$ cat src/rtl/i2c_pkg.sv
// Shared I2C definitions: FSM state encodings (also driven on the debug
// state port), ACK/NACK levels, the read/write bit and small bus helpers.
package i2c_pkg;

    typedef enum logic [2:0] {
        IDLE      = 3'd0,
        ADDR      = 3'd1,
        ADDR_ACK  = 3'd2,
        WRITE     = 3'd3,
        WRITE_ACK = 3'd4,
        READ      = 3'd5,
        READ_ACK  = 3'd6,
        IGNORE    = 3'd7
    } i2c_state_e;

    localparam logic ACK     = 1'b0;
    localparam logic NACK    = 1'b1;
    localparam logic RW_READ = 1'b1;

    // The general-call address (0) is never claimed.
    function automatic logic addr_match(input logic [7:0] addr_byte,
                                        input logic [6:0] own_addr);
        return (addr_byte[7:1] == own_addr) && (addr_byte[7:1] != 7'd0);
    endfunction

    function automatic logic maj3(input logic [2:0] s);
        return (s[0] & s[1]) | (s[0] & s[2]) | (s[1] & s[2]);
    endfunction

endpackage

$ cat src/rtl/i2c_slave_if.sv
// Bus and user-side handshake signals of the I2C target.
interface i2c_slave_if;
    logic       scl;
    logic       sda_in;
    logic       sda_oe;
    logic [7:0] rx_data;
    logic       rx_valid;
    logic [7:0] tx_data;
    logic       tx_req;
    logic       busy;
    logic [2:0] state;

    modport slave (
        input  scl, sda_in, tx_data,
        output sda_oe, rx_data, rx_valid, tx_req, busy, state
    );

    modport master (
        output scl, sda_in, tx_data,
        input  sda_oe, rx_data, rx_valid, tx_req, busy, state
    );
endinterface

$ cat src/rtl/i2c_bus_sync.sv
// SCL/SDA synchronizer and START/STOP/edge detector, shared with i2c_master.
// Define I2C_SLAVE_GLITCH_FILTER_EN to add a 3-sample majority filter.
module i2c_bus_sync
    import i2c_pkg::*;
#(
    parameter int unsigned SYNC_STAGES = 2
) (
    input  logic clk,
    input  logic reset,
    input  logic scl,
    input  logic sda,
    output logic sda_s,
    output logic scl_rise,
    output logic scl_fall,
    output logic start,
    output logic stop
);

    logic [SYNC_STAGES-1:0] scl_sync_q, scl_sync_d;
    logic [SYNC_STAGES-1:0] sda_sync_q, sda_sync_d;
    logic scl_dly_q, scl_dly_d;
    logic sda_dly_q, sda_dly_d;
    logic scl_f, sda_f;

    always_comb begin
        scl_sync_d = {scl_sync_q[SYNC_STAGES-2:0], scl};
        sda_sync_d = {sda_sync_q[SYNC_STAGES-2:0], sda};
        scl_dly_d  = scl_f;
        sda_dly_d  = sda_f;
    end

    // Idle bus is high on both lines, so everything resets to 1.
    always_ff @(posedge clk or posedge reset) begin
        if (reset) begin
            scl_sync_q <= '1;
            sda_sync_q <= '1;
            scl_dly_q  <= 1'b1;
            sda_dly_q  <= 1'b1;
        end else begin
            scl_sync_q <= scl_sync_d;
            sda_sync_q <= sda_sync_d;
            scl_dly_q  <= scl_dly_d;
            sda_dly_q  <= sda_dly_d;
        end
    end

`ifdef I2C_SLAVE_GLITCH_FILTER_EN
    logic [2:0] scl_hist_q, scl_hist_d;
    logic [2:0] sda_hist_q, sda_hist_d;
    logic       scl_maj_q, scl_maj_d;
    logic       sda_maj_q, sda_maj_d;

    always_comb begin
        scl_hist_d = {scl_hist_q[1:0], scl_sync_q[SYNC_STAGES-1]};
        sda_hist_d = {sda_hist_q[1:0], sda_sync_q[SYNC_STAGES-1]};
        scl_maj_d  = maj3(scl_hist_q);
        sda_maj_d  = maj3(sda_hist_q);
    end

    always_ff @(posedge clk or posedge reset) begin
        if (reset) begin
            scl_hist_q <= '1;
            sda_hist_q <= '1;
            scl_maj_q  <= 1'b1;
            sda_maj_q  <= 1'b1;
        end else begin
            scl_hist_q <= scl_hist_d;
            sda_hist_q <= sda_hist_d;
            scl_maj_q  <= scl_maj_d;
            sda_maj_q  <= sda_maj_d;
        end
    end

    assign scl_f = scl_maj_q;
    assign sda_f = sda_maj_q;
`else
    assign scl_f = scl_sync_q[SYNC_STAGES-1];
    assign sda_f = sda_sync_q[SYNC_STAGES-1];
`endif

    assign sda_s    = sda_f;
    assign scl_rise = scl_f & ~scl_dly_q;
    assign scl_fall = ~scl_f & scl_dly_q;
    // SCL must be stably high across both samples for a START/STOP.
    assign start    = scl_f & scl_dly_q & sda_dly_q & ~sda_f;
    assign stop     = scl_f & scl_dly_q & ~sda_dly_q & sda_f;

endmodule

$ cat src/rtl/i2c_slave.sv
// I2C target: 7-bit address match, write bytes out on rx_*, read bytes from tx_*.
// Optional I2C_SLAVE_GLITCH_FILTER_EN enables the bus glitch filter.
module i2c_slave
    import i2c_pkg::*;
#(
    parameter logic [6:0]  SLAVE_ADDR  = 7'h2A,
    parameter int unsigned SYNC_STAGES = 2
) (
    input logic        clk,
    input logic        reset,
    i2c_slave_if.slave bus
);

    logic sda_s, scl_rise, scl_fall, start, stop;

    i2c_bus_sync #(.SYNC_STAGES(SYNC_STAGES)) u_sync (
        .clk      (clk),
        .reset    (reset),
        .scl      (bus.scl),
        .sda      (bus.sda_in),
        .sda_s    (sda_s),
        .scl_rise (scl_rise),
        .scl_fall (scl_fall),
        .start    (start),
        .stop     (stop)
    );

    i2c_state_e state_q, state_d;
    logic [2:0] cnt_q, cnt_d;
    logic [7:0] shift_q, shift_d;
    logic [7:0] rx_data_q, rx_data_d;
    logic       rx_valid_q, rx_valid_d;
    logic       rw_q, rw_d;
    logic       phase_q, phase_d;
    logic       sda_oe_q, sda_oe_d;
    logic       busy_q, busy_d;
    logic       tx_req_c;
    logic [7:0] shift_in;

    always_comb begin
        state_d    = state_q;
        cnt_d      = cnt_q;
        shift_d    = shift_q;
        rx_data_d  = rx_data_q;
        rx_valid_d = 1'b0;
        rw_d       = rw_q;
        phase_d    = phase_q;
        sda_oe_d   = sda_oe_q;
        busy_d     = busy_q;
        tx_req_c   = 1'b0;
        shift_in   = {shift_q[6:0], sda_s};

        if (start) begin
            state_d  = ADDR;
            cnt_d    = '0;
            shift_d  = '0;
            phase_d  = 1'b0;
            sda_oe_d = 1'b0;
            busy_d   = 1'b0;
        end else if (stop) begin
            state_d  = IDLE;
            sda_oe_d = 1'b0;
            busy_d   = 1'b0;
        end else begin
            case (state_q)
                IDLE: ;
                ADDR: if (scl_rise) begin
                    shift_d = shift_in;
                    cnt_d   = cnt_q + 3'd1;
                    if (cnt_q == 3'd7) begin
                        if (addr_match(shift_in, SLAVE_ADDR)) begin
                            rw_d    = shift_in[0];
                            busy_d  = 1'b1;
                            phase_d = 1'b0;
                            state_d = ADDR_ACK;
                        end else begin
                            state_d = IGNORE;
                        end
                    end
                end
                // phase 0: first fall starts the ACK; phase 1: second fall ends it.
                ADDR_ACK: if (scl_fall) begin
                    if (!phase_q) begin
                        sda_oe_d = ~ACK;
                        phase_d  = 1'b1;
                        if (rw_q == RW_READ) begin
                            tx_req_c = 1'b1;
                            shift_d  = bus.tx_data;
                        end
                    end else begin
                        phase_d = 1'b0;
                        cnt_d   = '0;
                        if (rw_q == RW_READ) begin
                            sda_oe_d = ~shift_q[7];
                            state_d  = READ;
                        end else begin
                            sda_oe_d = 1'b0;
                            state_d  = WRITE;
                        end
                    end
                end
                WRITE: if (scl_rise) begin
                    shift_d = shift_in;
                    cnt_d   = cnt_q + 3'd1;
                    if (cnt_q == 3'd7) begin
                        rx_data_d  = shift_in;
                        rx_valid_d = 1'b1;
                        phase_d    = 1'b0;
                        state_d    = WRITE_ACK;
                    end
                end
                WRITE_ACK: if (scl_fall) begin
                    if (!phase_q) begin
                        sda_oe_d = ~ACK;
                        phase_d  = 1'b1;
                    end else begin
                        sda_oe_d = 1'b0;
                        phase_d  = 1'b0;
                        cnt_d    = '0;
                        state_d  = WRITE;
                    end
                end
                READ: if (scl_fall) begin
                    if (cnt_q == 3'd7) begin
                        sda_oe_d = 1'b0;
                        phase_d  = 1'b0;
                        state_d  = READ_ACK;
                    end else begin
                        sda_oe_d = ~shift_q[6];
                        shift_d  = {shift_q[6:0], 1'b0};
                        cnt_d    = cnt_q + 3'd1;
                    end
                end
                // phase records that the master ACKed; reload happens on the next fall.
                READ_ACK: begin
                    if (scl_rise) begin
                        if (sda_s == ACK) phase_d = 1'b1;
                        else              state_d = IGNORE;
                    end else if (scl_fall && phase_q) begin
                        tx_req_c = 1'b1;
                        shift_d  = bus.tx_data;
                        sda_oe_d = ~bus.tx_data[7];
                        cnt_d    = '0;
                        phase_d  = 1'b0;
                        state_d  = READ;
                    end
                end
                IGNORE: sda_oe_d = 1'b0;
                default: state_d = IDLE;
            endcase
        end
    end

    always_ff @(posedge clk or posedge reset) begin
        if (reset) begin
            state_q    <= IDLE;
            cnt_q      <= '0;
            shift_q    <= '0;
            rx_data_q  <= '0;
            rx_valid_q <= 1'b0;
            rw_q       <= 1'b0;
            phase_q    <= 1'b0;
            sda_oe_q   <= 1'b0;
            busy_q     <= 1'b0;
        end else begin
            state_q    <= state_d;
            cnt_q      <= cnt_d;
            shift_q    <= shift_d;
            rx_data_q  <= rx_data_d;
            rx_valid_q <= rx_valid_d;
            rw_q       <= rw_d;
            phase_q    <= phase_d;
            sda_oe_q   <= sda_oe_d;
            busy_q     <= busy_d;
        end
    end

    assign bus.sda_oe   = sda_oe_q;
    assign bus.rx_data  = rx_data_q;
    assign bus.rx_valid = rx_valid_q;
    assign bus.tx_req   = tx_req_c;
    assign bus.busy     = busy_q;
    assign bus.state    = state_q;

endmodule
$ cat src/flat_wrapper.sv
// flat-port wrapper written by rule: the top's interface ports become plain ports
module i2c_slave_flat import i2c_pkg::*;
#(
    parameter logic [6:0]  SLAVE_ADDR  = 7'h2A,
    parameter int unsigned SYNC_STAGES = 2
)
  (clk, reset, bus_scl, bus_sda_in, bus_tx_data, bus_sda_oe, bus_rx_data, bus_rx_valid, bus_tx_req, bus_busy, bus_state);
  i2c_slave_if bus_i ();
  input logic clk;
  input logic reset;
  input wire logic [$bits(bus_i.scl)-1:0] bus_scl;
  input wire logic [$bits(bus_i.sda_in)-1:0] bus_sda_in;
  input wire logic [$bits(bus_i.tx_data)-1:0] bus_tx_data;
  output wire logic [$bits(bus_i.sda_oe)-1:0] bus_sda_oe;
  output wire logic [$bits(bus_i.rx_data)-1:0] bus_rx_data;
  output wire logic [$bits(bus_i.rx_valid)-1:0] bus_rx_valid;
  output wire logic [$bits(bus_i.tx_req)-1:0] bus_tx_req;
  output wire logic [$bits(bus_i.busy)-1:0] bus_busy;
  output wire logic [$bits(bus_i.state)-1:0] bus_state;
  assign bus_i.scl = bus_scl;
  assign bus_i.sda_in = bus_sda_in;
  assign bus_i.tx_data = bus_tx_data;
  assign bus_sda_oe = bus_i.sda_oe;
  assign bus_rx_data = bus_i.rx_data;
  assign bus_rx_valid = bus_i.rx_valid;
  assign bus_tx_req = bus_i.tx_req;
  assign bus_busy = bus_i.busy;
  assign bus_state = bus_i.state;
  i2c_slave #(.SLAVE_ADDR(SLAVE_ADDR), .SYNC_STAGES(SYNC_STAGES)) u_core (.clk(clk), .reset(reset), .bus(bus_i));
endmodule
$ cat config.mk
export PLATFORM = asap7
export DESIGN_NAME = i2c_slave_flat
export DESIGN_NICKNAME = d
export VERILOG_FILES = /design/src/rtl/i2c_pkg.sv /design/src/rtl/i2c_slave_if.sv /design/src/rtl/i2c_bus_sync.sv /design/src/rtl/i2c_slave.sv /design/src/flat_wrapper.sv
export SDC_FILE = /design/constraint.sdc
export NUM_CORES = 1
export LEC_CHECK = 0
export BUFFER_PORTS_ARGS = -buffer_cell BUFx3_ASAP7_75t_R
export CAP_MARGIN = 15
export CORE_UTILIZATION = 30
export CORNER = BC
export CTS_CLUSTER_SIZE = 28
export DETAILED_ROUTE_END_ITERATION = 7
export GPL_TIMING_DRIVEN = 0
export MAX_ROUTING_LAYER = M5
export SLEW_MARGIN = 20
export SYNTH_ARGS = -nofsm -noshare
export SYNTH_HDL_FRONTEND = slang
export SYNTH_SLANG_ARGS = --single-unit
$ cat constraint.sdc
# times in ps, capacitances in fF
create_clock -name clk -period 260 [get_ports clk]
set_clock_uncertainty 20 [all_clocks]
set_input_delay 13 -clock clk [delete_from_list [all_inputs] [get_ports clk]]
set_output_delay 13 -clock clk [all_outputs]
set_load 0.5 [all_outputs]
==> flow_summary.yaml, run 1 <==
final_layout:
  layout.nets: 352
  final-instance-count-excl-fill: 417
  drive_above_1_share_pct: 36.1
  final_cell_mix: "BUFx2, DFFASRHQNx1, TIEHIx1"
  final_common_cell: "BUFx2"
  fin_area_um2: 41.6
  fillers: 578
  antennaDiodeCount: 0
  syn_to_final_growth_pct: 25.8
sta:
  finalSetupViolations: 0
  rsz0062_at_grt: "no"
  worstMarginPinSlew_ps: 227
  maxSlewHeadroom_pct: 29.2
  finalSetupTns_ps: 0
  timing.final.hold_violations: 0
  fin_crit_sh_pct: 97.4
  max_freq_mhz: 3950
  layout_min_cycle_time_ps: 253
  report.final.slew_viol_count: 0
placement:
  place_congestion: 0.666
  dp_hpwl_um: 515
  place_inst: 385
  placed_area_um2: 39.0
  io_buffers: 26
global_route:
  grt_max_degree: 34
  grt_usage_pct: 7.80
  grt_pass1_vias: 2466
  grt_pass1_wl_mm: 1.18
  overflow: 0
clock_tree:
  clock_latency_ps: 39
  cts_buffers: 5
  clockBufferDepth: 2
  cts-root-buf: "BUFx2"
  clkTransAtPathRegs_ps: 25
  cts_max_level: 2
  cts_tree: "done"
  clkSinkCount: 33
  postCtsSetupBuffers: 0
routing:
  firstDrtPassIters: 4
  drt_iter0_drc: 80
  via_count: 2536
  vias_per_cell: 6.08
  ant_nets: 0
  wl_per_cell_um: 1.73
  routed_wl_um: 720
  drcViolationCount: 0
logic_synthesis:
  yosysTopAreaCell: "DFFASRHQNx1"
  syn_area_um2: 33.1
  yosysWarnings: 1
  postSynthAreaPerCell_um2: 0.132
  yosysSeqAreaShare_pct: 37.8
  synthCells: 251
  synth_area_leaders: "DFFASRHQNx1, AO21x1, NAND2x1"
  ys_types: 42
  ys_ff_latch: 33
  synth_top_area_share_pct: 37.8
critical_path:
  arrival_ps: 259
  path_max_fanout: 10
  rr_startpoint: "u_core.bus.state[0]"
  cp_slowest_cell: "DFFASRHQNx1"
  setup.worst_path.start: "u_core.bus.state[0]"
  critical_path_class: "flop to flop"
  worstSetupStartpointType: "flop"
  path_cells: "INVx1, AND3x1, AOI22x1, OA211x2, BUFx6f, NAND2x2, AO21x2"
  endpoint_kind: "flop"
  reg2regPathDepth: 7
  required_ps: 266
  cp_slowest_stage_delay_ps: 60
die:
  initial_core_util_pct: 30.9
  ios: 27
  dieArea_um2: 156
  core_um2: 107
  rows: 38
  die_h_um: 12.5
  die_w_um: 12.5
hold_path:
  min_path_type: "input port to flop"
  hold_depth: 6
  hp-start: "bus_tx_data[0]"
power_and_ir_drop:
  powerDensity_mw_per_mm2: 31100
  peakVddDrop_uv: 6360
  p_leak_uw: 0.0220
  total_power_uw: 1300
outcome:
  outcome: "completed"
flow_run:
  drv_cap: 0
==> final timing paths <==
check / end / slack (ps)
min in group asynchronous: u_core.bus.state[2] / 6
worst max-delay path: u_core.shift_q[1] / 7
worst min-delay path: u_core.shift_q[0] / 2
max in group asynchronous: u_core.u_sync.sda_sync_q[1] / 134
worst max register to register: u_core.shift_q[1] / 7
worst min register to register: u_core.u_sync.sda_sync_q[1] / 11
==> cells by family (layout without fill, tap and decap cells) <==
logic type / count (synthesis) / count (layout) / share of synthesized area, %
xor+xnor: 2 / 2 / 1.01
buf+inv: 50 / 108 / 9.88
simple gates: 89 / 89 / 25.6
fa+ha+maj: 1 / 1 / 0.397
other cells: 1 / 33 / 0.132
compound gates: 75 / 75 / 25.2
flops: 33 / 33 / 37.8
==> synth_stat cells <==
cell / instances
DFFASRHQNx1: 33
INVx1: 32
AO21x1: 24
NAND2x1: 21
OA21x2: 18
AND3x1: 12
OR3x1: 12
AND2x2: 11
AND4x1: 11
OAI21x1: 9
AOI21x1: 8
BUFx6f: 7
NOR2x1: 5
AO32x1: 4
BUFx2: 4
OR2x2: 4
AND5x1: 3
BUFx3: 3
INVx2: 3
OR4x1: 3
OA211x2: 2
OAI22x1: 2
AND2x4: 1
AND4x2: 1
AO211x2: 1
AO21x2: 1
AO221x2: 1
AO31x2: 1
AOI211x1: 1
AOI22x1: 1
INVx6: 1
MAJx2: 1
NAND2x2: 1
NAND3x1: 1
NOR2x2: 1
NOR3x1: 1
OA31x2: 1
OA33x2: 1
OR5x1: 1
TIEHIx1: 1
XNOR2x1: 1
XOR2x2: 1
==> state kept, by name, summed over array words and instances (netlist names) <==
register                  count
u_core.u_sync.scl_dly_q       1
u_core.rw_q                   1
u_core.phase_q                1
u_core.bus.sda_oe             1
u_core.u_sync.scl_sync_q      2
u_core.u_sync.sda_sync_q      2
u_core.bus.rx_data            8
u_core.bus.rx_valid           1
u_core.shift_q                8
u_core.u_sync.sda_dly_q       1
u_core.bus.state              3
u_core.bus.busy               1
u_core.cnt_q                  3
==> power breakdown <==
group          switching, uW  leakage (uW)  internal, uW
registers               60.7       0.00364           241
clock network           69.0      0.000718          82.5
logic                    426        0.0177           417
total                    555        0.0220           740
==> area by class of cell <==
cell class	count	area, um^2	area share, %
inverters	36	1.69	4.06
well taps	76	2.22	5.33
repair buffers	50	4.02	9.67
flip-flops and latches	33	12.5	30.1
plain buffers	14	1.57	3.78
multi-input cells	167	17.2	41.5
clock buffers	8	0.904	2.17
tie cells	33	1.44	3.47
==> what timing repair did <==
| item | 4_1_cts | 5_1_grt |
|---|---|---|
| hold endpoints to repair | 11 | 0 |
| resized for setup | 0 | 0 |
| hold buffers | 24 | 0 |
==> metal layers <==
| layer | vias to the layer above | global-route usage [%] | wire length (um) |
|---|---|---|---|
| M1 | 1010 | - | - |
| M2 | 1403 | 13.8 | 291 |
| M3 | 98 | 11.8 | 359 |
| M4 | 25 | 1.41 | 41 |
| M5 | 0 | 2.25 | 27 |
| M6 | 0 | - | 0 |
| M7 | - | - | 0 |
==> stage by stage <==
step / util, % / hold WS [ps] / worst slack (ps)
2_1_floorplan: - / -17.0 / 31.2
3_3_place_gp: 36.4 / -6.75 / 16.8
3_5_place_dp: 36.4 / -6.75 / 16.5
4_1_cts: 38.9 / 1.27 / 11.8
5_1_grt: 38.9 / 2.99 / 2.16
6_report: 38.9 / 2.02 / 6.83
==> critical path: cells and delay by family (launching register included) <==
family / cells / cell delay, ps
AO/OA/AOI/OAI: 3 / 63
buffers and inverters: 2 / 42
flip-flops: 1 / 60
AND/OR/NAND/NOR: 2 / 50
Note: power is estimated with default switching activity, not from simulation.
==> inputs of run 2 (changes only) <==
--- a/config.mk
+++ b/config.mk
@@ -12,6 +12,7 @@
 export CTS_CLUSTER_SIZE = 28
 export DETAILED_ROUTE_END_ITERATION = 7
 export GPL_TIMING_DRIVEN = 0
+export HOLD_SLACK_MARGIN = 5.0
 export MAX_ROUTING_LAYER = M5
 export SLEW_MARGIN = 20
 export SYNTH_ARGS = -nofsm -noshare
==> flow_summary.yaml, run 2 (synthesis results as in run 1) <==
outcome:
  outcome: "completed"
final_layout:
  fin_util_pct: 39.1
  syn_to_final_growth_pct: 26.3
  final_cell_mix: "BUFx2, DFFASRHQNx1, TIEHIx1"
  antennaDiodeCount: 0
  drive_above_1_share_pct: 36.4
  final_common_cell: "BUFx2"
  layout.nets: 354
clock_tree:
  ctsResizeCount: 0
  clkTransAtPathRegs_ps: 25
  cts_buffers: 5
  clockBufferDepth: 2
  cts-root-buf: "BUFx2"
  cts_max_level: 2
  postCtsSetupBuffers: 0
  clkSinkCount: 33
  clock_latency_ps: 39
  cts_tree: "done"
  cts_hold_buf: 26
power_and_ir_drop:
  total_power_uw: 1300
  p_leak_uw: 0.0221
  peakVddDrop_uv: 6370
  powerDensity_mw_per_mm2: 31000
flow_run:
  drv_cap: 0
die:
  core_um2: 107
  rows: 38
  ios: 27
  die_w_um: 12.5
  die_h_um: 12.5
  dieArea_um2: 156
  initial_core_util_pct: 30.9
routing:
  drt_iter0_drc: 90
  m3WireLength_um: 357
  ant_nets: 0
  routed_wl_um: 720
  wl_per_cell_um: 1.72
  firstDrtPassIters: 4
  wl_m4_um: 43
  via_count: 2575
  wl_m2_um: 291
  vias_per_cell: 6.15
  drcViolationCount: 0
critical_path:
  arrival_ps: 259
  worstSetupStartpointType: "flop"
  critical_path_class: "flop to flop"
  path_cells: "INVx1, AND3x1, AOI22x1, OA211x2, BUFx6f, NAND2x2, AO21x2"
  cp_slowest_stage_delay_ps: 60
  path_delay_family: "compound AO/OA/AOI/OAI gates"
  path_buf_inv: 2
  endpoint_kind: "flop"
  required_ps: 266
  cp_slowest_cell: "DFFASRHQNx1"
  path_max_fanout: 10
global_route:
  grt_pass1_wl_mm: 1.18
  overflow: 0
  grt_pass1_vias: 2480
  grt_max_degree: 34
  grt_usage_pct: 7.81
sta:
  rsz0062_at_grt: "no"
  timing.final.hold_violations: 0
  layout_min_cycle_time_ps: 253
  max_freq_mhz: 3950
  report.final.slew_viol_count: 0
  worstMarginPinSlew_ps: 227
  maxSlewHeadroom_pct: 29.0
  fin_crit_sh_pct: 97.4
  finalSetupTns_ps: 0
  finalSetupViolations: 0
  holdWs_ps: 5.37
placement:
  place_congestion: 0.666
  io_buffers: 26
  dp_hpwl_um: 515
hold_path:
  min_path_type: "input port to asynchronous set/reset pin"
-- run 2: routing by layer --
metal	vias up	GRT usage [%]	part of all wire (%)
M3	106	11.9	50
M5	0	2.25	3.8
M4	24	1.41	6.0
M6	0	-	0
M7	-	-	0
M1	1014	-	-
M2	1431	13.8	40
-- run 2: worst paths after layout --
kind	slack, ps	startpoint	end	cells past startpoint
setup / recovery	7	u_core.bus.state[0]	u_core.shift_q[1]	7
hold / removal	5	reset	u_core.bus.state[2]	2
setup reg to reg	7	u_core.bus.state[0]	u_core.shift_q[1]	7
hold reg to reg	11	u_core.u_sync.sda_sync_q[0]	u_core.u_sync.sda_sync_q[1]	1
max in group asynchronous	134	reset	u_core.u_sync.sda_sync_q[1]	2
min in group clk	7	bus_tx_data[7]	u_core.bus.sda_oe	7
-- run 2: layout make-up --
class                   count  area [um^2]
multi-input cells         167         17.2
inverters                  36         1.69
clock buffers               8        0.904
repair buffers             52         4.17
fillers                   580         65.2
plain buffers              14         1.57
flip-flops and latches     33         12.5
well taps                  76         2.22
tie cells                  33         1.44
-- run 2: metrics by stage --
step | instances | setup slack, ps | cell area, um^2
2_1_floorplan | 283 | 31.2 | 34.5
3_3_place_gp | 385 | 16.8 | 39.0
3_5_place_dp | 385 | 16.5 | 39.0
4_1_cts | 419 | 11.8 | 41.8
5_1_grt | 419 | 2.16 | 41.8
6_report | 419 | 6.66 | 41.8
-- run 2: report_power, final --
group / total, uW / internal (uW) / switching (uW)
Clock: 151 / 82.5 / 68.9
Combinational: 843 / 417 / 426
Sequential: 302 / 241 / 60.9
